The PDK used here is ASAP7 with modified .lib files: the timing, capacitance and power values were changed, while the .lef, .gds and wire RC files are unchanged. All results below are for the modified .lib, and differ from what the original PDK gives.

`src/rtl/mvb_merge_rr.sv`:
```
// ============================================================================
// Module  : mvb_merge_rr
// Brief   : Round-robin merge of INPUTS MVB streams into one registered MVB
//           output, with optional burst locking (BURST_MAX words per grant).
//           Define MVB_MERGE_SRC_ID_EN to add the TX_SRC_ID output.
// Revision: 1.0 - initial release
// ============================================================================
`default_nettype none

module mvb_merge_rr #(
  parameter int INPUTS     = 4,
  parameter int ITEMS      = 4,
  parameter int ITEM_WIDTH = 32,
  parameter int BURST_MAX  = 1
) (
  input  logic                                CLK,
  input  logic                                RESET,
  input  logic [INPUTS*ITEMS*ITEM_WIDTH-1:0]  RX_DATA,
  input  logic [INPUTS*ITEMS-1:0]             RX_VLD,
  input  logic [INPUTS-1:0]                   RX_SRC_RDY,
  output logic [INPUTS-1:0]                   RX_DST_RDY,
  output logic [ITEMS*ITEM_WIDTH-1:0]         TX_DATA,
  output logic [ITEMS-1:0]                    TX_VLD,
  output logic                                TX_SRC_RDY,
`ifdef MVB_MERGE_SRC_ID_EN
  output logic [$clog2(INPUTS)-1:0]           TX_SRC_ID,
`endif
  input  logic                                TX_DST_RDY
);

  localparam int c_ID_W   = $clog2(INPUTS);
  localparam int c_CNT_W  = $clog2(BURST_MAX + 1);
  localparam int c_WORD_W = ITEMS * ITEM_WIDTH;

  typedef enum logic [0:0] {S_ARB = 1'b0, S_BURST = 1'b1} state_t;

  state_t              r_state, w_state_nxt;
  logic [c_ID_W-1:0]   r_ptr, w_ptr_nxt;
  logic [c_ID_W-1:0]   r_lock, w_lock_nxt;
  logic [c_CNT_W-1:0]  r_cnt, w_cnt_nxt;

  logic                r_tx_src_rdy;
  logic [ITEMS-1:0]    r_tx_vld;
  logic [c_WORD_W-1:0] r_tx_data;

  logic                w_free, w_hold, w_gnt_vld, w_xfer;
  logic [c_ID_W-1:0]   w_gnt, w_start;
  logic [c_WORD_W-1:0] w_rx_data;
  logic [ITEMS-1:0]    w_rx_vld;

  function automatic logic [c_ID_W-1:0] f_wrap_inc(input logic [c_ID_W-1:0] i);
    if (int'(i) == INPUTS - 1) return '0;
    return i + 1'b1;
  endfunction

  assign w_free = !r_tx_src_rdy || TX_DST_RDY;
  assign w_xfer = !RESET && w_free && w_gnt_vld;

  // A locked burst keeps its owner while it requests; otherwise search
  // round-robin, starting after the lock so a dropped owner costs no bubble.
  always_comb begin
    int v_idx;
    w_gnt_vld = 1'b0;
    w_gnt     = '0;
    v_idx     = 0;
    w_start   = (r_state == S_BURST) ? f_wrap_inc(r_lock) : r_ptr;
    w_hold    = (r_state == S_BURST) && RX_SRC_RDY[r_lock];
    if (w_hold) begin
      w_gnt_vld = 1'b1;
      w_gnt     = r_lock;
    end else begin
      for (int k = INPUTS - 1; k >= 0; k--) begin
        v_idx = int'(w_start) + k;
        if (v_idx >= INPUTS) v_idx = v_idx - INPUTS;
        if (RX_SRC_RDY[v_idx]) begin
          w_gnt_vld = 1'b1;
          w_gnt     = c_ID_W'(v_idx);
        end
      end
    end
  end

  always_comb begin
    RX_DST_RDY = '0;
    if (w_xfer) RX_DST_RDY[w_gnt] = 1'b1;
  end

  assign w_rx_data = RX_DATA[w_gnt*c_WORD_W +: c_WORD_W];
  assign w_rx_vld  = RX_VLD[w_gnt*ITEMS +: ITEMS];

  always_ff @(posedge CLK) begin
    if (RESET) begin
      r_state <= S_ARB;
      r_ptr   <= '0;
      r_lock  <= '0;
      r_cnt   <= '0;
    end else begin
      r_state <= w_state_nxt;
      r_ptr   <= w_ptr_nxt;
      r_lock  <= w_lock_nxt;
      r_cnt   <= w_cnt_nxt;
    end
  end

  always_comb begin
    w_state_nxt = r_state;
    w_ptr_nxt   = r_ptr;
    w_lock_nxt  = r_lock;
    w_cnt_nxt   = r_cnt;
    if (w_xfer) begin
      if (w_hold) begin
        if (int'(r_cnt) + 1 == BURST_MAX) begin
          w_ptr_nxt   = f_wrap_inc(r_lock);
          w_cnt_nxt   = '0;
          w_state_nxt = S_ARB;
        end else begin
          w_cnt_nxt = r_cnt + 1'b1;
        end
      end else if (BURST_MAX == 1) begin
        w_ptr_nxt   = f_wrap_inc(w_gnt);
        w_state_nxt = S_ARB;
      end else begin
        w_lock_nxt  = w_gnt;
        w_cnt_nxt   = c_CNT_W'(1);
        w_state_nxt = S_BURST;
      end
    end
  end

  // Words with no valid item are consumed but never reach the output.
  always_ff @(posedge CLK) begin
    if (RESET) begin
      r_tx_src_rdy <= 1'b0;
      r_tx_vld     <= '0;
    end else if (w_xfer && |w_rx_vld) begin
      r_tx_src_rdy <= 1'b1;
      r_tx_vld     <= w_rx_vld;
      r_tx_data    <= w_rx_data;
    end else if (TX_DST_RDY) begin
      r_tx_src_rdy <= 1'b0;
    end
  end

`ifdef MVB_MERGE_SRC_ID_EN
  logic [c_ID_W-1:0] r_tx_id;

  always_ff @(posedge CLK) begin
    if (RESET) r_tx_id <= '0;
    else if (w_xfer && |w_rx_vld) r_tx_id <= w_gnt;
  end

  assign TX_SRC_ID = r_tx_id;
`endif

  assign TX_SRC_RDY = r_tx_src_rdy;
  assign TX_VLD     = r_tx_vld;
  assign TX_DATA    = r_tx_data;

endmodule

`default_nettype wire

```
`config.mk`:
```
export PLATFORM = asap7
export DESIGN_NAME = mvb_merge_rr
export DESIGN_NICKNAME = d
export VERILOG_FILES = /design/src/rtl/mvb_merge_rr.sv
export SDC_FILE = /design/constraint.sdc
export NUM_CORES = 1
export LEC_CHECK = 0
export BUFFER_PORTS_ARGS = -buffer_cell BUFx2_ASAP7_75t_R
export CORE_AREA = 2 2 26.2 28.8
export CORNER = TC
export CTS_CLUSTER_SIZE = 14
export DETAILED_ROUTE_END_ITERATION = 10
export DIE_AREA = 0 0 28.2 30.8
export SLEW_MARGIN = 20
export SYNTH_ARGS = -nofsm -noshare
export SYNTH_HDL_FRONTEND = slang
export SYNTH_SLANG_ARGS = --single-unit
export TC_NLDM_LIB_FILES = /design/modified/asap7sc7p5t_AO_RVT_TT_nldm_211120.lib /design/modified/asap7sc7p5t_INVBUF_RVT_TT_nldm_220122.lib /design/modified/asap7sc7p5t_OA_RVT_TT_nldm_211120.lib /design/modified/asap7sc7p5t_SIMPLE_RVT_TT_nldm_211120.lib /design/modified/asap7sc7p5t_SEQ_RVT_TT_nldm_220123.lib
```
`constraint.sdc`:
```
# times in ps, capacitances in fF
create_clock -name CLK -period 1390 [get_ports CLK]
set_input_delay 347.5 -clock CLK [delete_from_list [all_inputs] [get_ports CLK]]
set_output_delay 347.5 -clock CLK [all_outputs]
set_load 1 [all_outputs]
```
`asap7_excerpts/config.mk`:
```
# Excerpt of asap7/config.mk
# A value set with ?= is a default, which the design's own settings replace.
export DONT_USE_CELLS          = *x1p*_ASAP7* *xp*_ASAP7*
export DONT_USE_CELLS          += SDF* ICG*
export PLACE_DENSITY ?= 0.60
export MIN_ROUTING_LAYER       ?= M2
export MIN_CLK_ROUTING_LAYER   ?= M4
export MAX_ROUTING_LAYER       ?= M7
```
`asap7_excerpts/tech.lef`:
```
# Excerpt of asap7/lef/asap7_tech_1x_201209.lef
LAYER M2
  TYPE ROUTING ;
  DIRECTION HORIZONTAL ;
  WIDTH 0.018 ;
  PITCH 0.045 0.036 ;
END M2
LAYER M3
  TYPE ROUTING ;
  DIRECTION VERTICAL ;
  PITCH 0.036 ;
  WIDTH 0.018 ;
END M3
LAYER M4
  TYPE ROUTING ;
  DIRECTION HORIZONTAL ;
  PITCH 0.048 ;
  WIDTH 0.024 ;
END M4
LAYER M5
  TYPE ROUTING ;
  DIRECTION VERTICAL ;
  PITCH 0.048 ;
  WIDTH 0.024 ;
END M5
LAYER M6
  TYPE ROUTING ;
  DIRECTION HORIZONTAL ;
  PITCH 0.064 ;
  WIDTH 0.032 ;
END M6
LAYER M7
  TYPE ROUTING ;
  DIRECTION VERTICAL ;
  PITCH 0.064 ;
  WIDTH 0.032 ;
  TYPE ROUTING ;
  DIRECTION VERTICAL ;
END M7
# Excerpt of asap7/lef/asap7sc7p5t_28_R_1x_220121a.lef
SITE asap7sc7p5t
  CLASS CORE ;
  SIZE 0.054 BY 0.270 ;
END asap7sc7p5t
```
`asap7_excerpts/setRC.tcl`:
```
# Excerpt of asap7/setRC.tcl
# Resistance in kohm and capacitance in fF, per um of wire. Final timing uses extracted values instead.
set_layer_rc -layer M2 -resistance 4.62311E-02 -capacitance 1.84542E-01
set_layer_rc -layer M3 -resistance 3.63251E-02 -capacitance 1.53955E-01
set_layer_rc -layer M4 -resistance 2.03083E-02 -capacitance 1.89434E-01
set_layer_rc -layer M5 -resistance 1.93005E-02 -capacitance 1.71593E-01
set_layer_rc -layer M6 -resistance 1.18619E-02 -capacitance 1.76146E-01
set_layer_rc -layer M7 -resistance 1.25311E-02 -capacitance 1.47030E-01
set_wire_rc -signal -resistance 3.23151E-02 -capacitance 1.73323E-01
set_wire_rc -clock -resistance 5.13971E-02 -capacitance 1.44549E-01
```
`asap7_excerpts/modified/cells.lib`:
```
/* modified .lib: these are not the original PDK's values */
/* An excerpt, not the whole library; the values are the modified ones that the flow read. Cells:
   for some kinds of gate, the type with the most total area after synthesis. Some cells of the
   worst setup path after layout are included. Some of that path's arcs have their delay table, with
   only the index points near the path's slews and loads. The other tables are samples, cut to their
   first index points. All files have the units and conditions of the first. Everything else is left
   out. */
/* /design/modified/asap7sc7p5t_AO_RVT_TT_nldm_211120.lib (modified) */
library (asap7sc7p5t_AO_RVT_TT_nldm_211120) {
  delay_model : table_lookup;
  capacitive_load_unit (1,ff);
  leakage_power_unit : "1pW";
  time_unit : "1ps";
  voltage_unit : "1V";
  input_threshold_pct_fall : 50;
  input_threshold_pct_rise : 50;
  nom_voltage : 0.7;
  output_threshold_pct_fall : 50;
  output_threshold_pct_rise : 50;
  slew_lower_threshold_pct_fall : 10;
  slew_lower_threshold_pct_rise : 10;
  slew_upper_threshold_pct_fall : 90;
  slew_upper_threshold_pct_rise : 90;
  lu_table_template (delay_template_7x7_x1) {
    variable_1 : input_net_transition;
    variable_2 : total_output_net_capacitance;
  }
  power_lut_template (power_template_7x7_x1) {
    variable_1 : input_transition_time;
    variable_2 : total_output_net_capacitance;
  }
  cell (AO211x2_ASAP7_75t_R) {
    area : 0.23328;
    leakage_power () {
      value : 217.807;
    }
    pin (Y) {
      direction : output;
      function : "(A1 * A2) + (B) + (C)";
      max_capacitance : 92.16;
      timing () {
        related_pin : "A1";
        timing_sense : positive_unate;
        timing_type : combinational;
        cell_rise (delay_template_7x7_x1) {
          index_1 ("5, 10");
          index_2 ("1.44, 2.88");
          values ( \
            "41.517, 47.4904", \
            "43.6238, 49.6323" \
          );
        }
      }
      internal_power () {
        related_pin : "C";
        when : "(!A1 * !A2 * !B)";
        rise_power (power_template_7x7_x1) {
          index_1 ("5, 10");
          index_2 ("1.44, 2.88");
          values ( \
            "0.129161, 0.136009", \
            "0.122843, 0.129501" \
          );
        }
      }
    }
    pin (A1) {
      direction : input;
      capacitance : 0.768954;
    }
    pin (A2) {
      direction : input;
      capacitance : 0.724531;
    }
    pin (B) {
      direction : input;
      capacitance : 0.697114;
    }
    pin (C) {
      direction : input;
      capacitance : 0.730889;
    }
  }
}
/* /design/modified/asap7sc7p5t_INVBUF_RVT_TT_nldm_220122.lib (modified) */
library (asap7sc7p5t_INVBUF_RVT_TT_nldm_211120) {
  lu_table_template (delay_template_7x7_x1) {
    variable_1 : input_net_transition;
    variable_2 : total_output_net_capacitance;
  }
  cell (BUFx2_ASAP7_75t_R) {
    area : 0.0729;
    leakage_power () {
      value : 150.069;
    }
    pin (Y) {
      direction : output;
      function : "A";
      max_capacitance : 92.16;
    }
    pin (A) {
      direction : input;
      capacitance : 0.59305;
    }
  }
  cell (BUFx6f_ASAP7_75t_R) {
    area : 0.1458;
    pin (Y) {
      direction : output;
      function : "A";
      max_capacitance : 184.32;
      timing () {
        related_pin : "A";
        timing_sense : positive_unate;
        timing_type : combinational;
        cell_rise (delay_template_7x7_x1) {
          index_1 ("80, 160, 320");
          index_2 ("46.08, 92.16, 184.32");
          values ( \
            "71.8844, 107.629, 179.029", \
            "82.7567, 118.564, 190.489", \
            "97.1622, 132.817, 204.259" \
          );
        }
      }
    }
    pin (A) {
      direction : input;
      capacitance : 1.33519;
    }
  }
  cell (INVx1_ASAP7_75t_R) {
    area : 0.04374;
    leakage_power () {
      value : 41.9502;
    }
    pin (Y) {
      direction : output;
      function : "!A";
      max_capacitance : 46.08;
      timing () {
        related_pin : "A";
        timing_sense : negative_unate;
        timing_type : combinational;
        cell_rise (delay_template_7x7_x1) {
          index_1 ("20, 40, 80");
          index_2 ("0.72, 1.44");
          values ( \
            "15.0712, 19.8492", \
            "20.3969, 26.9082", \
            "27.4089, 36.5603" \
          );
        }
        cell_fall (delay_template_7x7_x1) {
          index_1 ("10, 20, 40");
          index_2 ("0.72, 1.44");
          values ( \
            "10.0269, 13.2075", \
            "13.1379, 17.3866", \
            "17.2497, 23.1694" \
          );
        }
      }
    }
    pin (A) {
      direction : input;
      capacitance : 0.607529;
    }
  }
}
/* /design/modified/asap7sc7p5t_OA_RVT_TT_nldm_211120.lib (modified) */
library (asap7sc7p5t_OA_RVT_TT_nldm_211120) {
  lu_table_template (delay_template_7x7_x1) {
    variable_1 : input_net_transition;
    variable_2 : total_output_net_capacitance;
  }
  power_lut_template (power_template_7x7_x1) {
    variable_1 : input_transition_time;
    variable_2 : total_output_net_capacitance;
  }
  cell (OA211x2_ASAP7_75t_R) {
    area : 0.11664;
    leakage_power () {
      value : 248.76;
    }
    pin (Y) {
      direction : output;
      function : "(A1 * B * C) + (A2 * B * C)";
      max_capacitance : 92.16;
      timing () {
        related_pin : "A1";
        timing_sense : positive_unate;
        timing_type : combinational;
        cell_rise (delay_template_7x7_x1) {
          index_1 ("5, 10");
          index_2 ("1.44, 2.88");
          values ( \
            "29.1751, 33.8182", \
            "30.7377, 35.3866" \
          );
        }
      }
      internal_power () {
        related_pin : "C";
        when : "(!A1 * A2 * B)";
        rise_power (power_template_7x7_x1) {
          index_1 ("5, 10");
          index_2 ("1.44, 2.88, 5.76");
          values ( \
            "0.131365, 0.13568, 0.141193", \
            "0.129989, 0.134401, 0.140293" \
          );
        }
      }
    }
    pin (A1) {
      direction : input;
      capacitance : 0.512497;
    }
    pin (A2) {
      direction : input;
      capacitance : 0.542753;
    }
    pin (B) {
      direction : input;
      capacitance : 0.413503;
    }
    pin (C) {
      direction : input;
      capacitance : 0.424677;
    }
  }
}
/* /design/modified/asap7sc7p5t_SIMPLE_RVT_TT_nldm_211120.lib (modified) */
library (asap7sc7p5t_SIMPLE_RVT_TT_nldm_211120) {
  lu_table_template (delay_template_7x7_x1) {
    variable_1 : input_net_transition;
    variable_2 : total_output_net_capacitance;
  }
  cell (AND3x1_ASAP7_75t_R) {
    area : 0.08748;
    leakage_power () {
      value : 102.775;
    }
    pin (Y) {
      direction : output;
      function : "(A * B * C)";
      max_capacitance : 46.08;
      timing () {
        related_pin : "A";
        timing_sense : positive_unate;
        timing_type : combinational;
        cell_rise (delay_template_7x7_x1) {
          index_1 ("5, 10");
          index_2 ("0.72, 1.44");
          values ( \
            "34.388, 40.3264", \
            "36.4224, 42.4351" \
          );
        }
      }
    }
    pin (A) {
      direction : input;
      capacitance : 0.613345;
    }
    pin (B) {
      direction : input;
      capacitance : 0.575136;
    }
    pin (C) {
      direction : input;
      capacitance : 0.574382;
    }
  }
  cell (NAND2x1_ASAP7_75t_R) {
    area : 0.08748;
    leakage_power () {
      value : 125.905;
    }
    pin (Y) {
      direction : output;
      function : "(!A) + (!B)";
      max_capacitance : 46.08;
      timing () {
        related_pin : "A";
        timing_sense : negative_unate;
        timing_type : combinational;
        cell_rise (delay_template_7x7_x1) {
          index_1 ("5, 10, 20");
          index_2 ("0.72, 1.44, 2.88");
          values ( \
            "14.4242, 18.5444, 26.5807", \
            "16.8086, 21.0641, 29.0735", \
            "21.8935, 26.0688, 34.1775" \
          );
        }
      }
    }
    pin (A) {
      direction : input;
      capacitance : 1.01989;
    }
    pin (B) {
      direction : input;
      capacitance : 1.02004;
    }
  }
  cell (NOR2x1_ASAP7_75t_R) {
    area : 0.08748;
    leakage_power () {
      value : 85.3453;
    }
    pin (Y) {
      direction : output;
      function : "(!A * !B)";
      max_capacitance : 46.08;
      timing () {
        related_pin : "A";
        timing_sense : negative_unate;
        timing_type : combinational;
        cell_rise (delay_template_7x7_x1) {
          index_1 ("5, 10, 20");
          index_2 ("0.72, 1.44, 2.88");
          values ( \
            "18.6123, 24.2387, 35.3229", \
            "21.6276, 27.2985, 38.4403", \
            "26.4151, 32.7253, 43.9269" \
          );
        }
      }
    }
    pin (A) {
      direction : input;
      capacitance : 1.01137;
    }
    pin (B) {
      direction : input;
      capacitance : 1.02735;
    }
  }
  cell (OR2x2_ASAP7_75t_R) {
    area : 0.08748;
    leakage_power () {
      value : 123.153;
    }
    pin (Y) {
      direction : output;
      function : "(A) + (B)";
      max_capacitance : 92.16;
    }
    pin (A) {
      direction : input;
      capacitance : 0.53712;
    }
    pin (B) {
      direction : input;
      capacitance : 0.55201;
    }
  }
  cell (OR3x1_ASAP7_75t_R) {
    area : 0.08748;
    pin (Y) {
      direction : output;
      function : "(A) + (B) + (C)";
      max_capacitance : 46.08;
      timing () {
        related_pin : "B";
        timing_sense : positive_unate;
        timing_type : combinational;
        cell_rise (delay_template_7x7_x1) {
          index_1 ("20, 40, 80, 160");
          index_2 ("0.72, 1.44, 2.88, 5.76, 11.52, 23.04");
          values ( \
            "28.0806, 32.7463, 41.5871, 58.9108, 93.3083, 161.795", \
            "34.3492, 39.0616, 47.9834, 65.3582, 99.7372, 168.309", \
            "42.7283, 47.4801, 56.3749, 73.6954, 108.304, 176.957", \
            "53.3779, 58.448, 67.3892, 84.729, 119.221, 188.148" \
          );
        }
      }
    }
    pin (A) {
      direction : input;
      capacitance : 0.627;
    }
    pin (B) {
      direction : input;
      capacitance : 0.586246;
    }
    pin (C) {
      direction : input;
      capacitance : 0.586549;
    }
  }
  cell (OR4x1_ASAP7_75t_R) {
    area : 0.10206;
    pin (Y) {
      direction : output;
      function : "(A) + (B) + (C) + (D)";
      max_capacitance : 46.08;
      timing () {
        related_pin : "D";
        timing_sense : positive_unate;
        timing_type : combinational;
        cell_fall (delay_template_7x7_x1) {
          index_1 ("5, 10, 20");
          index_2 ("0.72, 1.44");
          values ( \
            "55.3777, 61.5246", \
            "56.9037, 63.0316", \
            "59.719, 65.8784" \
          );
        }
      }
    }
    pin (A) {
      direction : input;
      capacitance : 0.631946;
    }
    pin (B) {
      direction : input;
      capacitance : 0.584966;
    }
    pin (C) {
      direction : input;
      capacitance : 0.580644;
    }
    pin (D) {
      direction : input;
      capacitance : 0.601266;
    }
  }
  cell (XNOR2x2_ASAP7_75t_R) {
    area : 0.16038;
    leakage_power () {
      value : 182.133;
    }
    pin (Y) {
      direction : output;
      function : "(A * B) + (!A * !B)";
      max_capacitance : 92.16;
      timing () {
        related_pin : "A";
        timing_sense : positive_unate;
        timing_type : combinational;
        when : "B";
        cell_rise (delay_template_7x7_x1) {
          index_1 ("5, 10");
          index_2 ("1.44, 2.88");
          values ( \
            "23.6847, 27.6819", \
            "24.9335, 28.9302" \
          );
        }
      }
    }
    pin (A) {
      direction : input;
      capacitance : 0.943475;
    }
    pin (B) {
      direction : input;
      capacitance : 0.912138;
    }
  }
}
/* /design/modified/asap7sc7p5t_SEQ_RVT_TT_nldm_220123.lib (modified) */
library (asap7sc7p5t_SEQ_RVT_TT_nldm_220123) {
  lu_table_template (delay_template_7x7) {
    variable_1 : input_net_transition;
    variable_2 : total_output_net_capacitance;
  }
  power_lut_template (passive_power_template_7x1) {
    variable_1 : input_transition_time;
  }
  cell (DFFHQNx1_ASAP7_75t_R) {
    area : 0.2916;
    leakage_power () {
      value : 225.142;
    }
    pin (QN) {
      direction : output;
      function : "IQN";
      max_capacitance : 46.08;
      timing () {
        related_pin : "CLK";
        timing_sense : non_unate;
        timing_type : rising_edge;
        cell_rise (delay_template_7x7) {
          index_1 ("5, 10");
          index_2 ("0.72, 1.44");
          values ( \
            "49.2299, 54.3464", \
            "51.0419, 56.1642" \
          );
        }
      }
    }
    pin (CLK) {
      direction : input;
      capacitance : 0.465241;
      internal_power () {
        when : "(!D * !QN)";
        fall_power (passive_power_template_7x1) {
          index_1 ("5, 10, 20");
          values ( \
            "0.556622, 0.553293, 0.547571" \
          );
        }
      }
    }
    pin (D) {
      direction : input;
      capacitance : 0.547646;
    }
    ff (IQN,IQNN) {
      clocked_on : "CLK";
      next_state : "!D";
    }
  }
}
```
Results with the modified .lib:
After elaboration in Yosys (flattened, before gate mapping) --
Index checks and enable logic that the tools add are counted.
Word-level totals: register bits 137, bits in latches 0, bits in writable memories 0, bits in read-only memories 0, output and inout port bits 137, logic and storage cells 94, memories kept 0
Operators by class: add/subtract/negate cells 10, $mul 0, div/mod/pow operators 0, order comparisons 10, eq/ne operators 3, shift-type cells 2, multiplexer cells 49, bitwise logic cells 1, reductions and logical operators 13
Operators by type and width (number):
- 512-bit by 10-bit variable part select with 128-bit output | 1
- 32-bit two-way mux | 8
- 32-bit by 4-bit < comparator with 1-bit output (second input constant) | 4
- 1-bit two-way mux | 24
- 2-bit two-way mux | 11
- 16-bit by 5-bit variable part select with 4-bit output | 1
- 3-bit by 3-bit subtractor with 4-bit output (second input constant) | 3
- 3-bit >= comparator (second input constant) | 3
- 1-bit binary-select mux with 2-bit select | 4
- 2-bit by 2-bit adder with 3-bit output (second input constant) | 2
- 2-bit AND reduction | 3
- 1-bit logical AND | 5
- 2-bit by 1-bit equality test with 1-bit output (second input constant) | 2
- 4-bit two-way mux | 1
- 4-bit OR reduction | 1
- 2-bit by 3-bit subtractor with 4-bit output (second input constant) | 1
- 2-bit by 1-bit adder with 3-bit output (second input constant) | 1
- 2-bit by 3-bit >= comparator with 1-bit output (second input constant) | 1
- 2-bit by 3-bit < comparator with 1-bit output (second input constant) | 1
- 1-bit by 1-bit adder with 2-bit output (second input constant) | 1
- 2-bit by 1-bit adder with 2-bit output (second input constant) | 1
- 1-bit demux with 2-bit select | 1
- 2-bit by 1-bit >= comparator with 1-bit output (second input constant) | 1
- 1-bit logical NOT | 2
- 5 further kinds | 5

Logic depth before layout (Yosys ltp) --
depth in word-level cells 19, gate-level depth with buffers 10, depth with buffers taken out 7

Worst setup path after synthesis --
OpenSTA, ideal clock, no wires.
kind input -> output, start point input port RX_SRC_RDY[1], end point output port RX_DST_RDY[0], data arrival time 651.1 ps, setup slack 391.4 ps, stages on the path 8, cell sequence INVx1 -> AO221x1 -> OAI21x1 -> BUFx3 -> BUFx2 -> BUFx2 -> OR3x1 -> INVx1
On the way: word-level cells in the longest chain between the ends 13
Ends and longest elaborated chain:
- start: declaration | line 20 | input logic [INPUTS-1:0] RX_SRC_RDY,
- 1-bit binary-select mux with 2-bit select | line 75 | if (RX_SRC_RDY[v_idx]) begin
- 1-bit two-way mux (not written as such) (2 in series) | line 75
- 2-bit two-way mux (4 in series) | line 75
- 2-bit two-way mux | line 68 | if (w_hold) begin
- 2-bit by 3-bit < comparator with 1-bit output (not written as such) or 2-bit by 1-bit >= comparator with 1-bit output (tied branches) | line 85 | if (w_xfer) RX_DST_RDY[w_gnt] = 1'b1;
- 1-bit logical AND (not written as such) | line 85
- 1-bit two-way mux (not written as such) | line 85
- 1-bit demux with 2-bit select | line 85
- 4-bit two-way mux (*) | line 85
- end: declaration | line 21 | output logic [INPUTS-1:0] RX_DST_RDY,
Mark *: on every way between the ends. The rest lies on a longest branch, timed or not. The select of a mux whose other input is x is not followed.

Worst setup path after layout --
start point input port RX_SRC_RDY[1], end point output port RX_DST_RDY[1]
Same word-level chain as after synthesis.

Cells and area after synthesis, for the excerpt's cell types --
Instances and area:
- DFFHQNx1 | number 135, total area 39.366 um2
- OA211x2 | number 265, total area 30.910 um2
- AO211x2 | number 128, total area 29.860 um2
- BUFx2 | number 189, total area 13.778 um2
- INVx1 | number 141, total area 6.167 um2
- OR2x2 | number 6, total area 0.525 um2
- OR3x1 | number 4, total area 0.350 um2
- AND3x1 | number 2, total area 0.175 um2
- NOR2x1 | number 2, total area 0.175 um2
- XNOR2x2 | number 1, total area 0.160 um2
- OR4x1 | number 1, total area 0.102 um2
- NAND2x1 | number 1, total area 0.087 um2
- other types (11) | number 556, total area 68.686 um2
- total | number 1431, total area 190.342 um2

Cell delays on the worst setup path of the routed design --
With extracted wires. A load is pins plus wire; the timer also models wire resistance, so a delay can differ from the table's value at that load.
Launch: kind input -> output, input arrival 347.5 ps
Arc by arc:
- BUFx2 | arc A->Y, edges fall->fall, input wire delay 0.1 ps, input transition 0.3 ps, fanout 4, load capacitance 3.08 fF, cell delay 23.4 ps
- OR4x1 | arc D->Y, edges fall->fall, input wire delay 0.3 ps, input transition 17.8 ps, fanout 1, load capacitance 0.67 fF, cell delay 58.7 ps
- INVx1 | arc A->Y, edges fall->rise, input wire delay 0.1 ps, input transition 20.3 ps, fanout 1, load capacitance 1.34 fF, cell delay 19.2 ps
- OR3x1 | arc B->Y, edges rise->rise, input wire delay 0.3 ps, input transition 22.3 ps, fanout 10, load capacitance 9.98 fF, cell delay 83.6 ps
- BUFx6f | arc A->Y, edges rise->rise, input wire delay 2.3 ps, input transition 143.6 ps, fanout 58, load capacitance 52.87 fF, cell delay 63.4 ps
- OR3x1 | arc B->Y, edges rise->rise, input wire delay 27.3 ps, input transition 137.7 ps, fanout 1, load capacitance 0.76 fF, cell delay 50.7 ps
- INVx1 | arc A->Y, edges rise->fall, input wire delay 0.1 ps, input transition 19.0 ps, fanout 1, load capacitance 0.72 fF, cell delay 12.8 ps
- BUFx2 | arc A->Y, edges fall->fall, input wire delay 0.1 ps, input transition 13.0 ps, fanout 1, load capacitance 1.83 fF, cell delay 25.5 ps
At the end point: data arrival time 715.4 ps, data required time 1042.5 ps, setup slack 327.1 ps

Results with the modified .lib:
==> metrics <==
internal reg-to-reg setup slack 612 ps; routed vias 17623; sw frac 0.461; CTS tree done; Reg power frac 0.301; largest net degree at the start of global routing 129; Chip Height 30.8 um; Comb pwr share 0.550; Num CTS Buffers 17; Die Footprint 869 um^2; routed len/inst 3.47 um; Ys Warns 1; Startpoint Class primary input; clock transition at the registers of the reported paths 15 ps; clock power share 0.149; Sink Count 135; outcome finished, final reports clean; first-pass GRT wire length 10600 um; ranking of synthesized cells by area DFFHQNx1, OA211x2, AO211x2; Leak 213 nW; WL final 7500 um; syn_area_per_cell 0.133 um^2; unrepaired setup endpoints after global routing false; drt first pass iters 4; Synth area leader DFFHQNx1; synthesized area 190 um^2; final setup fails 0; max cap viols 0; ratio of cells with drive above 1 in the final layout 0.582; minimum clock period 1063 ps; placed cells 2121; syn nets 1966; Max Fclk 941 MHz; Avg Vias per Cell 8.16; Req. time, crit path 1043 ps; xor and xnor area share after synthesis 0.000843; post-synthesis adder-cell area fraction 0; CTS resizes 0; Rows 98; cells on worst reg2reg path 10; clk root buf BUFx8; P&R area growth vs syn 27.9%; routability cong. 0.602; #FFs+latches synth 135; CP endpoint RX_DST_RDY[1]; area of the core 639 um^2; Critical R2R Capture TX_DATA[95]; Final Skew 16.7 ps; CTS Hold Buffers Added 0; Final Hold Fails 0; Post-Route Utilization 0.381; max-slew violations 0; worst vdd ir 0.00105 V; initial core utilization 0.298; worst slew pin tran 263 ps; critical path data arrival time 715 ps; Yosys top cell area share 0.207; Setup TNS 0 ps; Worst-Skew Late Latency 109 ps; Distinct cells, synth 23; Hold WC Path Type flop to flop; WS Path Type primary input to primary output; ant diodes 0; DRT iter0 DRCs 479; Reg-to-Reg Start r_ptr[1]; Seq. cell area 39.4 um^2; I/O pin cnt 672; GRT Total Usage 0.0993; Clock Path Buffers 2; Hold WS 55.3 ps; Rel. slew slack 0.179; aggregate global routing overflow 0; Layout Cells excl Fill 2160; Die X 28.2 um; Worst Path Max Fanout 58; pwr/cell area 3310 mW/mm^2; final period utilization 0.765; vias in the first global route 16419; nets 2487; post-route DRC violation count 0; I/O Buffers 671; largest family of logic cells by synthesized area compound AO/OA/AOI/OAI gates; simple logic cell fraction of the synthesized area 0.00827; HPWL Detailed 5850 um; Setup crit start RX_SRC_RDY[1]; Compound-Gate Fraction of Synth Area 0.673; multi-input logic area 130 um^2; Internal 0.000434 W; antenna-violating nets left 0; Synth Instances 1431; Setup Buffers After CTS 0; htree depth 4; switching pwr 0.000371 W; Fill cells 3061; Worst Setup End Kind primary output; sequential-to-total area share from yosys stat 0.207
[cells in the final DEF, fill, tap and decap left out, types with 18 or more instances in the layout]
cell type / n
INVx1: 141
DFFHQNx1: 135
AO211x2: 128
OA211x2: 265
AO21x1: 133
OAI21x1: 132
AOI211x1: 136
BUFx16f: 18
BUFx2: 671
AOI21x1: 130
[state kept, by name, indices dropped and copies added (netlist names)]
name and flops:
TX_DATA 128, TX_VLD 4, r_ptr 2, TX_SRC_RDY 1
[cell families after synthesis]
| family | Yosys count |
|---|---|
| AO/OA/AOI/OAI | 935 |
| buffers and inverters | 343 |
| flip-flops | 135 |
| AND/OR/NAND/NOR | 17 |
| XOR/XNOR | 1 |
[through the flow]
stage / total power (W) / instance area [um^2] / worst slack [ps]
after floorplan: 0.000573 / 190 / 391
after global placement: 0.000685 / 233 / 331
after detailed placement: 0.000689 / 233 / 329
after CTS: 0.000809 / 240 / 330
after global routing: 0.000843 / 243 / 311
final: 0.000805 / 243 / 327
[area by class of cell]
| cell class | instances | share of cell area |
|---|---|---|
| inverter | 141 | 0.0253 |
| multi-input combinational | 953 | 0.534 |
| tap | 196 | 0.0235 |
| timing repair buffer | 704 | 0.227 |
| clock buffer | 22 | 0.0256 |
| sequential | 135 | 0.162 |
| clock inverter | 9 | 0.00323 |
[metal layers]
| metal | vias to the layer above | routed length, um | GRT usage |
|---|---|---|---|
| M6 | 4 | 0 | 0 |
| M3 | 1412 | 3070 | 0.166 |
| M4 | 526 | 969 | 0.0579 |
| M7 | - | 0 | 0 |
| M2 | 9192 | 2500 | 0.194 |
| M1 | 6483 | - | - |
| M5 | 6 | 972 | 0.0797 |
[power by group through the flow]
stage / Clock, W / Combinational [W] / Sequential, W
after global routing: 0.000126 / 0.000471 / 0.000246
after global placement: 0 / 0.000439 / 0.000246
final: 0.000120 / 0.000443 / 0.000242
after CTS: 0.000122 / 0.000443 / 0.000243
after floorplan: 0 / 0.000332 / 0.000241
after detailed placement: 0 / 0.000442 / 0.000247
[cells in the mapped netlist (all sizes together)]
master	count
OA211	265
BUF	202
INV	141
AOI211	136
DFFHQN	135
AO21	134
OAI21	132
AOI21	130
AO211	128
OR2	6
OR3	4
OA21	3
OAI22	3
AND3	2
NOR2	2
OA22	2
AO221	1
AO22	1
NAND2	1
NOR3	1
OR4	1
XNOR2	1
[worst max-delay path, stage by stage]
cell    delay [ps]
BUFx2           23
OR4x1           59
INVx1           19
OR3x1           84
BUFx6f          63
OR3x1           51
INVx1           13
BUFx2           25
[worst min-delay path by stage]
stage,depth (start not counted),start,to
6_report,1,TX_DATA[82],TX_DATA[82]
5_1_grt,1,TX_DATA[117],TX_DATA[117]
4_1_cts,1,TX_DATA[67],TX_DATA[67]
3_5_place_dp,1,TX_DATA[67],TX_DATA[67]
3_3_place_gp,1,TX_DATA[18],TX_DATA[18]
2_1_floorplan,1,TX_DATA[0],TX_DATA[0]
No activity file was read; power rests on OpenSTA's default activity.
